==> config.mk <==
export PLATFORM = ihp-sg13g2
export DESIGN_NAME = vending_machine
export DESIGN_NICKNAME = d
export VERILOG_FILES = /design/src/rtl/vending_machine.sv
export SDC_FILE = /design/constraint.sdc
export NUM_CORES = 1
export LEC_CHECK = 0
export BUFFER_PORTS_ARGS = -buffer_cell sg13g2_buf_2
export CAP_MARGIN = 15
export CORE_AREA = 25 25 88 91
export DETAILED_ROUTE_END_ITERATION = 10
export DIE_AREA = 0 0 113 116
export HOLD_SLACK_MARGIN = 0.02
export PLACE_DENSITY = 0.59
export SLEW_MARGIN = 20
export SYNTH_ARGS = -nofsm -noshare
export SYNTH_HDL_FRONTEND = slang
export SYNTH_SLANG_ARGS = --single-unit
==> constraint.sdc <==
create_clock -name clk -period 2.1 [get_ports clk]
set_input_delay 0.42 -clock clk [delete_from_list [all_inputs] [get_ports clk]]
set_output_delay 0.42 -clock clk [all_outputs]
set_load 0.01 [all_outputs]
==> src/rtl/vending_machine.sv <==
// Drink vending controller.
// Coins add credit. A selection dispenses a drink once the credit covers its
// price. Any remaining credit is then returned as change. If the user drops the
// selection back to none while coins are held, the credit is refunded.
module vending_machine #(
  parameter int unsigned COIN_VALUE = 1,
  parameter int unsigned PRICE_1    = 2,
  parameter int unsigned PRICE_2    = 3,
  parameter int unsigned PRICE_3    = 5
) (
  input  logic       clk,
  input  logic       reset,
  input  logic       coin_inserted,
  input  logic [1:0] user_selection,
  output logic [3:0] balance,
  output logic [1:0] drink_dispensed
);

  typedef enum logic [1:0] {IDLE, COLLECT, DISPENSE, CHANGE} state_t;

  state_t     state;
  logic [3:0] credit;
  logic [1:0] prev_sel;
  logic [4:0] raw_sum;
  logic [3:0] sum;
  logic [3:0] price;

  function automatic logic [3:0] price_of(input logic [1:0] sel);
    case (sel)
      2'b01:   price_of = 4'(PRICE_1);
      2'b10:   price_of = 4'(PRICE_2);
      2'b11:   price_of = 4'(PRICE_3);
      default: price_of = 4'd0;
    endcase
  endfunction

  // Credit plus this edge's coin, saturating at 15; price of the current request
  always_comb begin
    raw_sum = {1'b0, credit} + (coin_inserted ? 5'(COIN_VALUE) : 5'd0);
    sum     = (raw_sum > 5'd15) ? 4'hF : raw_sum[3:0];
    price   = price_of(user_selection);
  end

  assign balance = credit;

  // Controller: collect coins, purchase / cancel, then dispense and return change
  always_ff @(posedge clk) begin
    if (reset) begin
      state           <= IDLE;
      credit          <= 4'd0;
      prev_sel        <= 2'b00;
      drink_dispensed <= 2'b00;
    end else begin
      prev_sel <= user_selection;
      case (state)
        IDLE, COLLECT: begin
          if (user_selection != 2'b00 && sum >= price) begin
            credit          <= sum - price;
            drink_dispensed <= user_selection;
            state           <= DISPENSE;
          end else if (state == COLLECT && prev_sel != 2'b00 &&
                       user_selection == 2'b00) begin
            // A selection falling back to none counts as a cancel. Holding none does not.
            credit <= sum;
            state  <= CHANGE;
          end else begin
            credit <= sum;
            state  <= (sum != 4'd0) ? COLLECT : IDLE;
          end
        end
        DISPENSE: begin
          drink_dispensed <= 2'b00;
          state           <= (credit != 4'd0) ? CHANGE : IDLE;
        end
        CHANGE: begin
          // balance showed the returned amount for one cycle; the hopper has paid it
          credit <= 4'd0;
          state  <= IDLE;
        end
        default: state <= IDLE;
      endcase
    end
  end

endmodule

==> ihp-sg13g2_excerpts/config.mk <==
# From ihp-sg13g2/config.mk (excerpt)
# The design's config.mk overrides what is set with ?=.
export DONT_USE_CELLS += \
sg13g2_lgcp_1 \
sg13g2_sighold \
sg13g2_slgcp_1 \
sg13g2_dfrbp_2
export IO_PLACER_V ?= Metal2
export IO_PLACER_H ?= Metal3
export CORE_MARGIN ?= 17.5
export PLACE_DENSITY ?= 0.65
export MIN_ROUTING_LAYER    ?= Metal2
export MAX_ROUTING_LAYER    ?= Metal5
==> ihp-sg13g2_excerpts/tech.lef <==
# From ihp-sg13g2/lef/sg13g2_tech.lef (excerpt)
LAYER Metal1
  TYPE ROUTING ;
  DIRECTION HORIZONTAL ;
  PITCH 0.42 ;
  WIDTH 0.16 ;
END Metal1
LAYER Metal2
  TYPE ROUTING ;
  DIRECTION VERTICAL ;
  PITCH 0.48 ;
  WIDTH 0.20 ;
END Metal2
LAYER Metal3
  TYPE ROUTING ;
  DIRECTION HORIZONTAL ;
  PITCH 0.42 ;
  WIDTH 0.20 ;
END Metal3
LAYER Metal4
  TYPE ROUTING ;
  DIRECTION VERTICAL ;
  PITCH 0.48 ;
  WIDTH 0.20 ;
END Metal4
LAYER Metal5
  TYPE ROUTING ;
  DIRECTION HORIZONTAL ;
  PITCH 0.42 ;
  WIDTH 0.20 ;
END Metal5
# From ihp-sg13g2/lef/sg13g2_stdcell.lef (excerpt)
SITE CoreSite
  CLASS CORE ;
  SIZE 0.48 BY 3.78 ;
END CoreSite
==> ihp-sg13g2_excerpts/setRC.tcl <==
# From ihp-sg13g2/setRC.tcl (excerpt)
# kohm/um and pF/um, for estimates until the routed wires are extracted.
set_layer_rc -layer Metal2 -resistance 2.53519E-03 -capacitance 1.69121E-04
set_layer_rc -layer Metal3 -resistance 1.54329E-03 -capacitance 1.82832E-04
set_layer_rc -layer Metal4 -resistance 6.31424E-04 -capacitance 1.66454E-04
set_layer_rc -layer Metal5 -resistance 6.84051E-04 -capacitance 8.57431E-05
set_wire_rc -signal -resistance 2.07259E-03 -capacitance 1.73072E-04
set_wire_rc -clock -resistance 2.48603E-03 -capacitance 1.44812E-04
==> ihp-sg13g2_excerpts/cells.lib <==
/* Parts of the Liberty data used for synthesis and timing (excerpt, values as in the source). It
   holds, for a selection of cell families, the type with the most total area after synthesis of run
   1. Some cells of the worst setup path after layout of run 1 are included. Delay tables are given
   for some arcs of that path. Further tables are examples, with their first few index points only.
   Everything else is left out. */
/* ihp-sg13g2/lib/sg13g2_stdcell_typ_1p20V_25C.lib */
library (sg13g2_stdcell_typ_1p20V_25C) {
  delay_model : table_lookup;
  capacitive_load_unit (1,pf);
  leakage_power_unit : "1pW";
  time_unit : "1ns";
  voltage_unit : "1V";
  input_threshold_pct_fall : 50;
  input_threshold_pct_rise : 50;
  nom_temperature : 25;
  nom_voltage : 1.2;
  output_threshold_pct_fall : 50;
  output_threshold_pct_rise : 50;
  slew_lower_threshold_pct_fall : 20;
  slew_lower_threshold_pct_rise : 20;
  slew_upper_threshold_pct_fall : 80;
  slew_upper_threshold_pct_rise : 80;
  operating_conditions (sg13g2_stdcell_typ_1p20V_25C) {
    process : 1;
    temperature : 25;
    voltage : 1.2;
  }
  power_lut_template (POWER_7x7ds1) {
    variable_1 : input_transition_time;
    variable_2 : total_output_net_capacitance;
  }
  lu_table_template (TIMING_DELAY_7x7ds1) {
    variable_1 : input_net_transition;
    variable_2 : total_output_net_capacitance;
  }
  power_lut_template (passive_POWER_7x1ds1) {
    variable_1 : input_transition_time;
  }
  cell (sg13g2_a21oi_1) {
    area : 9.072;
    cell_leakage_power : 114.477;
    pin (Y) {
      direction : "output";
      function : "!((A1*A2)+B1)";
      internal_power () {
        related_pin : "B1";
        rise_power (POWER_7x7ds1) {
          index_1 ("0.0186, 0.0966, 0.174");
          index_2 ("0.001, 0.0234");
          values ( \
            "0.00220478, 0.00264468", \
            "0.00214634, 0.00240001", \
            "0.00229774, 0.00232475" \
          );
        }
      }
    }
    pin (A1) {
      direction : "input";
      capacitance : 0.00301392;
      rise_capacitance : 0.00298592;
      fall_capacitance : 0.00304192;
    }
    pin (A2) {
      direction : "input";
      capacitance : 0.00304949;
      rise_capacitance : 0.00309582;
      fall_capacitance : 0.00300316;
    }
    pin (B1) {
      direction : "input";
      capacitance : 0.00287829;
      rise_capacitance : 0.0029488;
      fall_capacitance : 0.00280779;
    }
  }
  cell (sg13g2_dfrbpq_1) {
    area : 48.9888;
    cell_leakage_power : 510.516;
    pin (Q) {
      direction : "output";
      function : "IQ";
    }
    pin (CLK) {
      direction : "input";
      capacitance : 0.00276968;
      rise_capacitance : 0.00296935;
      fall_capacitance : 0.00253673;
      internal_power () {
        rise_power (passive_POWER_7x1ds1) {
          index_1 ("0.0186, 0.0966");
          values ( \
            "0.0110468, 0.0106605" \
          );
        }
      }
    }
    pin (D) {
      direction : "input";
      capacitance : 0.00141962;
      rise_capacitance : 0.00140953;
      fall_capacitance : 0.00142972;
    }
    pin (RESET_B) {
      direction : "input";
      capacitance : 0.00508666;
      rise_capacitance : 0.00509659;
      fall_capacitance : 0.00507838;
    }
    ff (IQ,IQN) {
      clear : "RESET_B'";
      clocked_on : "CLK";
      next_state : "D";
    }
  }
  cell (sg13g2_nand2_1) {
    area : 7.2576;
    cell_leakage_power : 81.2456;
    pin (Y) {
      direction : "output";
      function : "!(A*B)";
    }
    pin (A) {
      direction : "input";
      capacitance : 0.00288593;
      rise_capacitance : 0.00292764;
      fall_capacitance : 0.00284422;
    }
    pin (B) {
      direction : "input";
      capacitance : 0.00297812;
      rise_capacitance : 0.00309603;
      fall_capacitance : 0.0028602;
    }
  }
  cell (sg13g2_nand3_1) {
    area : 9.072;
    pin (Y) {
      direction : "output";
      function : "!(A*B*C)";
      timing () {
        related_pin : "C";
        timing_sense : negative_unate;
        timing_type : combinational;
        cell_fall (TIMING_DELAY_7x7ds1) {
          index_1 ("0.0186, 0.0966, 0.174, 0.3294, 0.6408, 1.263, 2.5074");
          index_2 ("0.001, 0.0234, 0.039, 0.0648, 0.108, 0.18, 0.3");
          values ( \
            "0.0571511, 0.192513, 0.285443, 0.439264, 0.696317, 1.12471, 1.839", \
            "0.0828929, 0.223763, 0.317191, 0.471129, 0.728545, 1.15743, 1.87152", \
            "0.099889, 0.250183, 0.344842, 0.499122, 0.756678, 1.18554, 1.8998", \
            "0.123249, 0.295429, 0.395541, 0.55316, 0.811579, 1.24064, 1.95658", \
            "0.153729, 0.37037, 0.482429, 0.65214, 0.919915, 1.35218, 2.06685", \
            "0.191117, 0.4857, 0.621321, 0.817591, 1.11162, 1.56554, 2.29138", \
            "0.248953, 0.650458, 0.832689, 1.07665, 1.42319, 1.93123, 2.70611" \
          );
        }
      }
    }
    pin (A) {
      direction : "input";
      capacitance : 0.00287977;
      rise_capacitance : 0.00291574;
      fall_capacitance : 0.0028438;
    }
    pin (B) {
      direction : "input";
      capacitance : 0.00300949;
      rise_capacitance : 0.00311491;
      fall_capacitance : 0.00290407;
    }
    pin (C) {
      direction : "input";
      capacitance : 0.00297917;
      rise_capacitance : 0.00310025;
      fall_capacitance : 0.00285809;
    }
  }
  cell (sg13g2_nor2_1) {
    area : 7.2576;
    cell_leakage_power : 82.9235;
    pin (Y) {
      direction : "output";
      function : "!(A+B)";
    }
    pin (A) {
      direction : "input";
      capacitance : 0.00304068;
      rise_capacitance : 0.00301218;
      fall_capacitance : 0.00306918;
    }
    pin (B) {
      direction : "input";
      capacitance : 0.00291906;
      rise_capacitance : 0.00299277;
      fall_capacitance : 0.00284534;
    }
  }
  cell (sg13g2_o21ai_1) {
    area : 9.072;
    cell_leakage_power : 126.64;
    pin (Y) {
      direction : "output";
      function : "!((A1+A2)*B1)";
    }
    pin (A1) {
      direction : "input";
      capacitance : 0.00337155;
      rise_capacitance : 0.00346418;
      fall_capacitance : 0.00327892;
    }
    pin (A2) {
      direction : "input";
      capacitance : 0.0033406;
      rise_capacitance : 0.00352754;
      fall_capacitance : 0.00315366;
    }
    pin (B1) {
      direction : "input";
      capacitance : 0.00320963;
      rise_capacitance : 0.00329962;
      fall_capacitance : 0.00311964;
    }
  }
  cell (sg13g2_or3_1) {
    area : 12.7008;
    pin (X) {
      direction : "output";
      function : "(A+B+C)";
      timing () {
        related_pin : "B";
        timing_sense : positive_unate;
        timing_type : combinational;
        cell_rise (TIMING_DELAY_7x7ds1) {
          index_1 ("0.0186, 0.0966, 0.174, 0.3294, 0.6408, 1.263, 2.5074");
          index_2 ("0.001, 0.0234, 0.039, 0.0648, 0.108, 0.18, 0.3");
          values ( \
            "0.0619402, 0.128653, 0.172164, 0.243598, 0.363272, 0.562185, 0.893444", \
            "0.100845, 0.168181, 0.211721, 0.283231, 0.402853, 0.602032, 0.933461", \
            "0.126526, 0.195142, 0.23864, 0.310164, 0.429851, 0.628781, 0.960133", \
            "0.163857, 0.234807, 0.278529, 0.349822, 0.469597, 0.668609, 0.99984", \
            "0.215214, 0.293916, 0.336869, 0.407926, 0.527219, 0.72569, 1.05838", \
            "0.282335, 0.375686, 0.420568, 0.491051, 0.610327, 0.807465, 1.13818", \
            "0.368748, 0.485311, 0.533065, 0.603755, 0.722969, 0.921257, 1.25198" \
          );
        }
      }
    }
    pin (A) {
      direction : "input";
      capacitance : 0.00259423;
      rise_capacitance : 0.00260481;
      fall_capacitance : 0.00258366;
    }
    pin (B) {
      direction : "input";
      capacitance : 0.00252763;
      rise_capacitance : 0.00256438;
      fall_capacitance : 0.00249088;
    }
    pin (C) {
      direction : "input";
      capacitance : 0.00240308;
      rise_capacitance : 0.00249939;
      fall_capacitance : 0.00230678;
    }
  }
}
== The excerpt's cells in the synthesized netlist of run 1 ==
Instances and area
  dfrbpq_1: count 10, area of all instances 489.9 um^2
  a21oi_1: count 11, area of all instances 99.8 um^2
  nor2_1: count 13, area of all instances 94.3 um^2
  o21ai_1: count 10, area of all instances 90.7 um^2
  nand2_1: count 7, area of all instances 50.8 um^2
  nand3_1: count 5, area of all instances 45.4 um^2
  or3_1: count 2, area of all instances 25.4 um^2
  other types (26): count 60, area of all instances 676.7 um^2
  all cells: count 118, area of all instances 1573.0 um^2

== Cell delays on the worst setup path of the routed design of run 1 ==
With extracted wires. A load is pins plus wire; the timer also models wire resistance, so a delay can differ from the table's value at that load.
Launch
  kind: register -> register
  clock arrival at the launching flip-flop: 0.1547 ns
Arc by arc
  dfrbpq_1: timing arc CLK -> Q, edges rise -> rise, input wire delay 0.0000 ns, input slew 0.0515 ns, fanout 6, output load 0.0272 pF, cell delay 0.2479 ns, output arrival 0.4025 ns
  buf_1: timing arc A -> X, edges rise -> rise, input wire delay 0.0007 ns, input slew 0.1161 ns, fanout 7, output load 0.0333 pF, cell delay 0.1820 ns, output arrival 0.5852 ns
  or3_1: timing arc B -> X, edges rise -> rise, input wire delay 0.0006 ns, input slew 0.1415 ns, fanout 3, output load 0.0148 pF, cell delay 0.1578 ns, output arrival 0.7436 ns
  a21o_1: timing arc A2 -> X, edges rise -> rise, input wire delay 0.0002 ns, input slew 0.0708 ns, fanout 1, output load 0.0044 pF, cell delay 0.1176 ns, output arrival 0.8614 ns
  nand3_1: timing arc C -> Y, edges rise -> fall, input wire delay 0.0000 ns, input slew 0.0361 ns, fanout 6, output load 0.0262 pF, cell delay 0.2159 ns, output arrival 1.0773 ns
  nor2_2: timing arc B -> Y, edges fall -> rise, input wire delay 0.0004 ns, input slew 0.2319 ns, fanout 2, output load 0.0108 pF, cell delay 0.1155 ns, output arrival 1.1932 ns
  mux2_1: timing arc S -> X, edges rise -> fall, input wire delay 0.0001 ns, input slew 0.0937 ns, fanout 1, output load 0.0024 pF, cell delay 0.1749 ns, output arrival 1.3682 ns
End of the path
  arrival time: 1.3682 ns
  data required time: 2.1488 ns
  setup slack: 0.7806 ns

==> impl_metrics.yaml, run 1 <==
sta:
  skew_ns: 0.002879
  setup_viol: 0
  slew_violations: 0
  drv_fanout: 0
  slew_headroom_pct: 88.92
  tns_ns: 0
  fin_ws_ns: 0.7806
  final.min_clock_period_ns: 1.319
  rsz0062_at_grt: "no"
  hold_violations: 0
  worst_pin_slew_ns: 0.2779
  period_share_pct: 62.83
  clock.fmax_ghz: 0.7579
final_layout:
  fin_area_um2: 1702
  area_delta_synth_final_pct: 8.189
  layout-drive-gt1-share_pct: 11.19
  postLayoutCoreUtil_pct: 42.44
  final_nets: 150
  num_antenna_cells: 0
clock_network:
  cts_setup_buffers: 0
  cts_resized: 0
  clockBufferDepth: 2
  cts_tree: "built"
  clkSinkCount: 10
  numCtsBuffers: 3
  clk_pin_slew_ns: 0.05
  clock_latency_ns: 0.16
  clockRootBuffer: "buf_2"
  htreeDepth: 1
  holdBufCountCts: 0
floorplanning:
  dieArea_um2: 13110
  die_x_um: 113
  ioPinCount: 11
  nWellTaps: 0
  rows: 17
  die_h_um: 116
  start_util_pct: 39.23
  core_area_um2: 4010
synth:
  yosys.cell_types.count: 33
  synth_top_area_share_pct: 31.14
  syn_inst: 118
  ys_seq_area_share_pct: 31.14
  synth.area.top_cells: "dfrbpq_1, a21oi_1, nor2_1, o21ai_1, nor2b_1"
  yosysWarningCount: 1
  yosys.area.top_type: "dfrbpq_1"
  synth-seq-cells: 10
  avgSynthCellArea_um2: 13.33
  synth_area_um2: 1573
setup_path:
  crit_path_max_fanout: 7
  crit_type: "flip-flop to flip-flop"
  critPathRequiredTime_ns: 2.15
  arrival_ns: 1.37
  end_kind: "flip-flop"
  start_kind: "flip-flop"
power:
  p_per_area_nw_per_um2: 380.0
  power_mw: 0.6467
  power.leakage_nw: 145.5
  vdd_drop_max_mv: 3.800
placement:
  io_buffers: 10
  dp_slack_ns: 0.6815
  post_dp_cell_area_um2: 1675
  dp_hpwl_um: 2492
  place.gp.congestion: 0.4859
global_route:
  grt_pass1_wl_um: 5198
  overflow: 0
  antenna_found_initial: 0
  grt_pass1_vias: 891
  grt_use_total_pct: 3.468
  grt_start_max_net_pins: 9
flow_run:
  cap_violations: 0
outcome:
  status: "finished, final reports clean"
route:
  drt_wl_total_um: 3078
  wl_metal3_um: 1458
  postRouteAntennaNets: 0
  drt-metal2-wl_um: 1489
  drt-wirelength-per-cell_um: 21.52
  vias: 868
  drc: 0
  wl_metal4_um: 130
  dr.pass1.iters: 4
  viasPerCell: 6.070
  drt_iter0_drc: 118
hold_path:
  hold_path_class: "flip-flop to flip-flop"
## path summary, 6_finish.rpt
kind                                     endpoint  slack [ns]  depth (start not counted)                            start
setup reg to reg  drink_dispensed[0]$_SDFFE_PP0P_        0.78                          6          balance[1]$_SDFFE_PP0P_
hold / removal    drink_dispensed[1]$_SDFFE_PP0P_        0.32                          2  drink_dispensed[1]$_SDFFE_PP0P_
setup / recovery  drink_dispensed[0]$_SDFFE_PP0P_        0.78                          6          balance[1]$_SDFFE_PP0P_
hold reg to reg   drink_dispensed[1]$_SDFFE_PP0P_        0.32                          2  drink_dispensed[1]$_SDFFE_PP0P_
## metrics by stage
stage                     hold slack [ns]  std cells
final                              0.3171        143
after global routing               0.3407        143
after CTS                          0.3180        143
after detailed placement           0.2991        140
after global placement             0.2982        140
after floorplan                    0.3022        127
## logic make-up (layout without fill, tap and decap cells)
kind of cell,count (synthesis),after routing,share of synthesized area (%)
XOR/XNOR,2,2,1.846
AND/OR/NAND/NOR,59,59,34.37
multiplexers,1,1,1.153
buffers and inverters,14,30,10.73
flip-flops,10,10,31.14
AO/OA/AOI/OAI,31,31,20.29
other,1,10,0.4614
## routing by layer
| metal | part of all wire (%) | global-route usage [%] | up-vias |
|---|---|---|---|
| Metal4 | 4.2 | 0 | 0 |
| Metal2 | 48 | 8.158 | 391 |
| Metal1 | - | - | 459 |
| Metal5 | 0 | 0 | - |
| Metal3 | 47 | 5.907 | 18 |
## cells in the mapped netlist
cell      count
o21ai_1      10
nand2b_1      5
nor2_1       13
buf_4         2
buf_1         1
a22oi_1       3
nor4_1        2
nor2b_1       6
nand4_1       2
a221oi_1      3
mux2_1        1
inv_1         5
a21oi_2       1
and3_1        2
buf_2         4
nand3b_1      3
nand3_1       5
or4_1         1
nor2_2        1
nand2_1       7
a21oi_1      11
or2_2         1
nor3_1        4
xor2_1        1
xnor2_1       1
buf_8         1
buf_16        1
or2_1         1
and2_1        4
or3_1         2
dfrbpq_1     10
tiehi         1
a21o_1        3
## area by class of cell
class / instances / area (µm²)
Clock buffer: 3 / 27.22
Fill cell: 275 / 2308
Inverter: 5 / 27.22
Multi-Input combinational cell: 93 / 907.2
Sequential cell: 10 / 489.9
Tie cell: 10 / 72.58
Timing Repair Buffer: 22 / 177.8
## critical path: stages, from the launching register on
cell      delay [ns]
dfrbpq_1        0.25
buf_1           0.18
or3_1           0.16
a21o_1          0.12
nand3_1         0.22
nor2_2          0.12
mux2_1          0.17
## flip-flops by register name, indices dropped and copies added, names as in the netlist
| signal | cells |
|---|---|
| drink_dispensed | 2 |
| balance | 4 |
| state | 2 |
| prev_sel | 2 |
## cell usage in the layout, fill, tap and decap left out, drive strengths merged
cell type / count
buf: 25
nor2: 14
a21oi: 12
o21ai: 10
dfrbpq: 10
tiehi: 10
nand2: 7
nor2b: 6
inv: 5
nand2b: 5
nand3: 5
nor3: 4
and2: 4
a22oi: 3
nand3b: 3
a21o: 3
a221oi: 3
and3: 2
or3: 2
nand4: 2
nor4: 2
or2: 2
mux2: 1
or4: 1
xnor2: 1
xor2: 1
## power by group
| part | switching (mW) | internal, mW |
|---|---|---|
| clock network | 0.0365 | 0.0284 |
| registers | 0.0243 | 0.307 |
| logic | 0.145 | 0.106 |
| total | 0.206 | 0.441 |
(Power assumes the default switching activity.)
==> inputs of run 2 (changes only) <==
==> constraint.sdc (replaced) <==
create_clock -name clk -period 1.3 [get_ports clk]
set_input_delay 0.26 -clock clk [delete_from_list [all_inputs] [get_ports clk]]
set_output_delay 0.26 -clock clk [all_outputs]
set_load 0.01 [all_outputs]
==> run 2 against run 1 <==
Global-route usage fell by 0.12 points. Non-clock buffer count is 3 higher. Via count up 0.92%. Total power is 62% higher. Combinational power increased by 60%. Final cell count up 2.1%. Sequential share of layout area shrank 0.36 points. Critical endpoint is now balance[3]$_SDFFE_PP0P_. Largest cell class unchanged. Largest power group unchanged.
==> impl_metrics.yaml, run 2 (synthesis results as in run 1) <==
setup_path:
  critPathRequiredTime_ns: 1.35
  start_kind: "flip-flop"
  cpPeakStageDelay_ns: 0.26
  path_cells: "buf_1 > nand2_1 > nor3_1 > or3_1 > a221oi_1 > a21o_1"
  crit_type: "flip-flop to flip-flop"
  end_kind: "flip-flop"
  arrival_ns: 1.22
  slowest_stage: "dfrbpq_1"
  crit_path_max_fanout: 7
final_layout:
  area_delta_synth_final_pct: 9.573
  final_cell_mix: "buf_1, nor2_1, buf_2, a21oi_1"
  layout-drive-gt1-share_pct: 10.96
  mostFrequentLayoutCell: "buf_1"
  postLayoutCoreUtil_pct: 42.99
  num_antenna_cells: 0
  fin_area_um2: 1724
  final_nets: 153
  largest_reg_flops: 4
sta:
  clock.fmax_ghz: 0.8610
  period_share_pct: 89.34
  slew_violations: 0
  drv_fanout: 0
  final.min_clock_period_ns: 1.161
  rsz0062_at_grt: "no"
  setup_viol: 0
  skew_ns: 0.002256
  tns_ns: 0
  slew_headroom_pct: 89.77
  hold_violations: 0
  fin_ws_ns: 0.1386
  worst_pin_slew_ns: 0.2565
route:
  drt_iter0_drc: 63
  vias: 876
  drt-wirelength-per-cell_um: 20.47
  postRouteAntennaNets: 0
  dr.pass1.iters: 4
  viasPerCell: 6.000
  drc: 0
  drt_wl_total_um: 2988
clock_network:
  cts_tree: "built"
  cts_setup_buffers: 0
  clockBufferDepth: 2
  numCtsBuffers: 3
  clockRootBuffer: "buf_2"
  clk_pin_slew_ns: 0.06
  holdBufCountCts: 0
  clock_latency_ns: 0.16
  clkSinkCount: 10
  cts_resized: 0
  htreeDepth: 1
global_route:
  grt_use_total_pct: 3.350
  grt_pass1_vias: 872
  overflow: 0
  antenna_found_initial: 0
  grt_start_max_net_pins: 9
  grt_pass1_wl_um: 4924
placement:
  place.gp.congestion: 0.4863
  io_buffers: 10
  dp_slack_ns: 0.07673
  post_dp_cell_area_um2: 1696
  dp_hpwl_um: 2394
flow_run:
  cap_violations: 0
power:
  power.leakage_nw: 146.2
  p_per_area_nw_per_um2: 608.7
  vdd_drop_max_mv: 2.730
floorplanning:
  core_area_um2: 4010
  dieArea_um2: 13110
  ioPinCount: 11
  start_util_pct: 39.23
  die_h_um: 116
  die_x_um: 113
  nWellTaps: 0
  rows: 17
hold_path:
  hold_path_class: "input pin to flip-flop"
outcome:
  status: "finished, final reports clean"
run 2: routing by layer:
metal   wire (µm)  GRT usage (%)
Metal3       1438          5.963
Metal2       1428          7.560
Metal4        121              0
Metal5          0              0
run 2: final cells by class:
cell class | instances | area (µm²)
Sequential cell | 10 | 489.9
Clock buffer | 3 | 27.22
Tie cell | 10 | 72.58
Timing Repair Buffer | 25 | 199.6
Fill cell | 263 | 2286
Inverter | 5 | 27.22
Multi-Input combinational cell | 93 | 907.2
run 2: worst max-delay path, delay by kind of cell, from the launching register on:
kind / cells / cell delay [ns]
compound gates: 2 / 0.19
simple gates: 3 / 0.42
buf+inv: 1 / 0.17
flops: 1 / 0.26
run 2: final timing paths:
kind | from | endpoint | slack, ns | cells after the start
setup / recovery | balance[0]$_SDFFE_PP0P_ | balance[3]$_SDFFE_PP0P_ | 0.14 | 6
hold / removal | reset | prev_sel[1]$_SDFF_PP0_ | 0.27 | 2
setup reg to reg | balance[0]$_SDFFE_PP0P_ | balance[3]$_SDFFE_PP0P_ | 0.14 | 6
hold reg to reg | drink_dispensed[1]$_SDFFE_PP0P_ | drink_dispensed[1]$_SDFFE_PP0P_ | 0.33 | 2
run 2: metrics by stage:
stage / instances / power, mW / hold slack, ns
finish: 146 / 1.049 / 0.2660
global route: 146 / 1.131 / 0.2625
CTS: 146 / 1.056 / 0.2582
detailed placement: 143 / 0.9477 / 0.2964
global placement: 143 / 0.9505 / 0.3089
floorplan: 127 / 0.8606 / 0.3022
run 2: power breakdown:
part	total [mW]	switching [mW]	internal (mW)
Combinational	0.400	0.224	0.176
Sequential	0.539	0.0434	0.496
Clock	0.111	0.0646	0.0460
==> inputs of run 3 (changes only) <==
--- a/config.mk
+++ b/config.mk
@@ -5,13 +5,13 @@
 export SDC_FILE = /design/constraint.sdc
 export NUM_CORES = 1
 export LEC_CHECK = 0
-export BUFFER_PORTS_ARGS = -buffer_cell sg13g2_buf_2
 export CAP_MARGIN = 15
 export CORE_AREA = 25 25 88 91
 export DETAILED_ROUTE_END_ITERATION = 10
 export DIE_AREA = 0 0 113 116
+export DONT_BUFFER_PORTS = 1
 export HOLD_SLACK_MARGIN = 0.02
-export PLACE_DENSITY = 0.59
+export PLACE_DENSITY = 0.56
 export SLEW_MARGIN = 20
 export SYNTH_ARGS = -nofsm -noshare
 export SYNTH_HDL_FRONTEND = slang
==> constraint.sdc (replaced) <==
create_clock -name clk -period 1.1 [get_ports clk]
set_input_delay 0.22 -clock clk [delete_from_list [all_inputs] [get_ports clk]]
set_output_delay 0.22 -clock clk [all_outputs]
set_load 0.01 [all_outputs]
==> run 3 against run 2 <==
Wire length increased by 7.5%. Design area increased by 1.1%. Die area unchanged. Critical path depth unchanged. Setup slack got worse by 0.047 ns. Register-to-register slack got worse by 0.05 ns. Combinational power increased by 32%. Sequential power increased by 18%. Clock skew increased by 0.00051 ns. Largest cell class unchanged. Largest power group unchanged. Highest routed layer unchanged.
==> impl_metrics.yaml, run 3 (synthesis results as in run 1) <==
final_layout:
  postLayoutCoreUtil_pct: 43.44
  multi_input_area_um2: 918.1
  area_delta_synth_final_pct: 10.73
  seq_area_um2: 495.3
  fillers: 277
  final_nets: 151
  final_cell_mix: "buf_1, nor2_1, o21ai_1, a21oi_1, tiehi"
  largest_reg_flops: 4
  layout-drive-gt1-share_pct: 13.19
  num_antenna_cells: 0
  mostFrequentLayoutCell: "buf_1"
global_route:
  antenna_found_initial: 0
  grt_pass1_vias: 847
  grt_start_max_net_pins: 15
  grt_pass1_wl_um: 5248
  overflow: 0
  grt_use_total_pct: 3.546
route:
  drt_wl_total_um: 3212
  drt-wirelength-per-cell_um: 22.31
  dr.pass1.iters: 4
  postRouteAntennaNets: 0
  vias: 893
  drt_iter0_drc: 62
  viasPerCell: 6.201
  drc: 0
sta:
  setup_viol: 0
  hold_violations: 0
  final.min_clock_period_ns: 1.008
  skew_ns: 0.002763
  tns_ns: 0
  worst_pin_slew_ns: 0.1862
  fin_ws_ns: 0.09199
  drv_fanout: 0
  period_share_pct: 91.64
  slew_headroom_pct: 92.57
  whs_ns: 0.1039
  rsz0062_at_grt: "no"
  slew_violations: 0
  clock.fmax_ghz: 0.9921
setup_path:
  endpoint: "balance[2]$_SDFFE_PP0P_"
  r2r_slack_ns: 0.09
  end_kind: "flip-flop"
  reg2reg_from: "balance[0]$_SDFFE_PP0P_"
  crit_buf_inv: 1
  slowest_stage: "dfrbpq_2"
  crit_type: "flip-flop to flip-flop"
  cpPeakStageDelay_ns: 0.21
  crit_start: "balance[0]$_SDFFE_PP0P_"
  arrival_ns: 1.03
  critPathRequiredTime_ns: 1.13
  crit_path_max_fanout: 8
  path_cells: "buf_2 > and2_2 > a22oi_1 > o21ai_1 > a21o_1 > a221oi_1"
  r2r_cells: 6
  cp.depth: 6
  r2r_end: "balance[2]$_SDFFE_PP0P_"
  worst_path_dominant_cell_family: "compound AO/OA/AOI/OAI gates"
  start_kind: "flip-flop"
clock_network:
  cts_tree: "built"
  numCtsBuffers: 3
  clock_latency_ns: 0.16
  clkSinkCount: 10
  clk_pin_slew_ns: 0.06
  clockRootBuffer: "buf_2"
  htreeDepth: 1
  clockBufferDepth: 2
floorplanning:
  start_util_pct: 39.23
  nWellTaps: 0
  die_h_um: 116
  dieArea_um2: 13110
  ioPinCount: 11
  rows: 17
  core_area_um2: 4010
  die_x_um: 113
hold_path:
  worstHoldPathCells: 1
  hold_path_class: "input pin to flip-flop"
power:
  p_per_area_nw_per_um2: 745.7
  vdd_drop_max_mv: 4.046
  power_mw: 1.299
  power.leakage_nw: 142.6
outcome:
  status: "finished, final reports clean"
placement:
  dp_hpwl_um: 2528
  io_buffers: 0
  place.gp.congestion: 0.4881
  dp_slack_ns: 0.03253
flow_run:
  cap_violations: 0
-- run 3: worst min-delay path by stage --
stage / from / end
after floorplan: reset / prev_sel[1]$_SDFF_PP0_
after global placement: reset / prev_sel[1]$_SDFF_PP0_
after detailed placement: reset / prev_sel[1]$_SDFF_PP0_
after CTS: reset / prev_sel[1]$_SDFF_PP0_
after global routing: reset / prev_sel[1]$_SDFF_PP0_
final: reset / prev_sel[1]$_SDFF_PP0_
-- run 3: per-stage QoR --
step           instances  cell area (µm²)
3_5_place_dp         138             1647
2_1_floorplan        127             1638
3_3_place_gp         138             1647
5_1_grt              144             1742
4_1_cts              141             1675
6_report             144             1742
-- run 3: area by class of cell --
cell class | instances | share of cell area (%)
Clock buffer | 3 | 1.563
Inverter | 5 | 1.563
Multi-Input combinational cell | 93 | 52.71
Sequential cell | 10 | 28.44
Tie cell | 10 | 4.167
Timing Repair Buffer | 23 | 11.56
-- run 3: where the power goes --
part	switching, mW	internal [mW]
clock network	0.0775	0.0544
logic	0.279	0.250
registers	0.0475	0.590
total	0.404	0.894
-- run 3: worst reg2reg max path, delay by kind of cell, from the launching register on --
kind | cells | stage delay, ns
flops | 1 | 0.21
buf+inv | 1 | 0.11
compound gates | 4 | 0.43
simple gates | 1 | 0.12
-- run 3: timing repair --
| item | in CTS | in global routing |
|---|---|---|
| resized for setup | 0 | 12 |
| setup buffers | 0 | 3 |
| endpoints found under the setup margin | 0 | 7 |
| hold buffers | 0 | 0 |
-- run 3: routing by layer --
layer | routed length [µm] | global-route usage, %
Metal4 | 146 | 0
Metal2 | 1549 | 8.474
Metal3 | 1516 | 5.935
Metal5 | 0 | 0
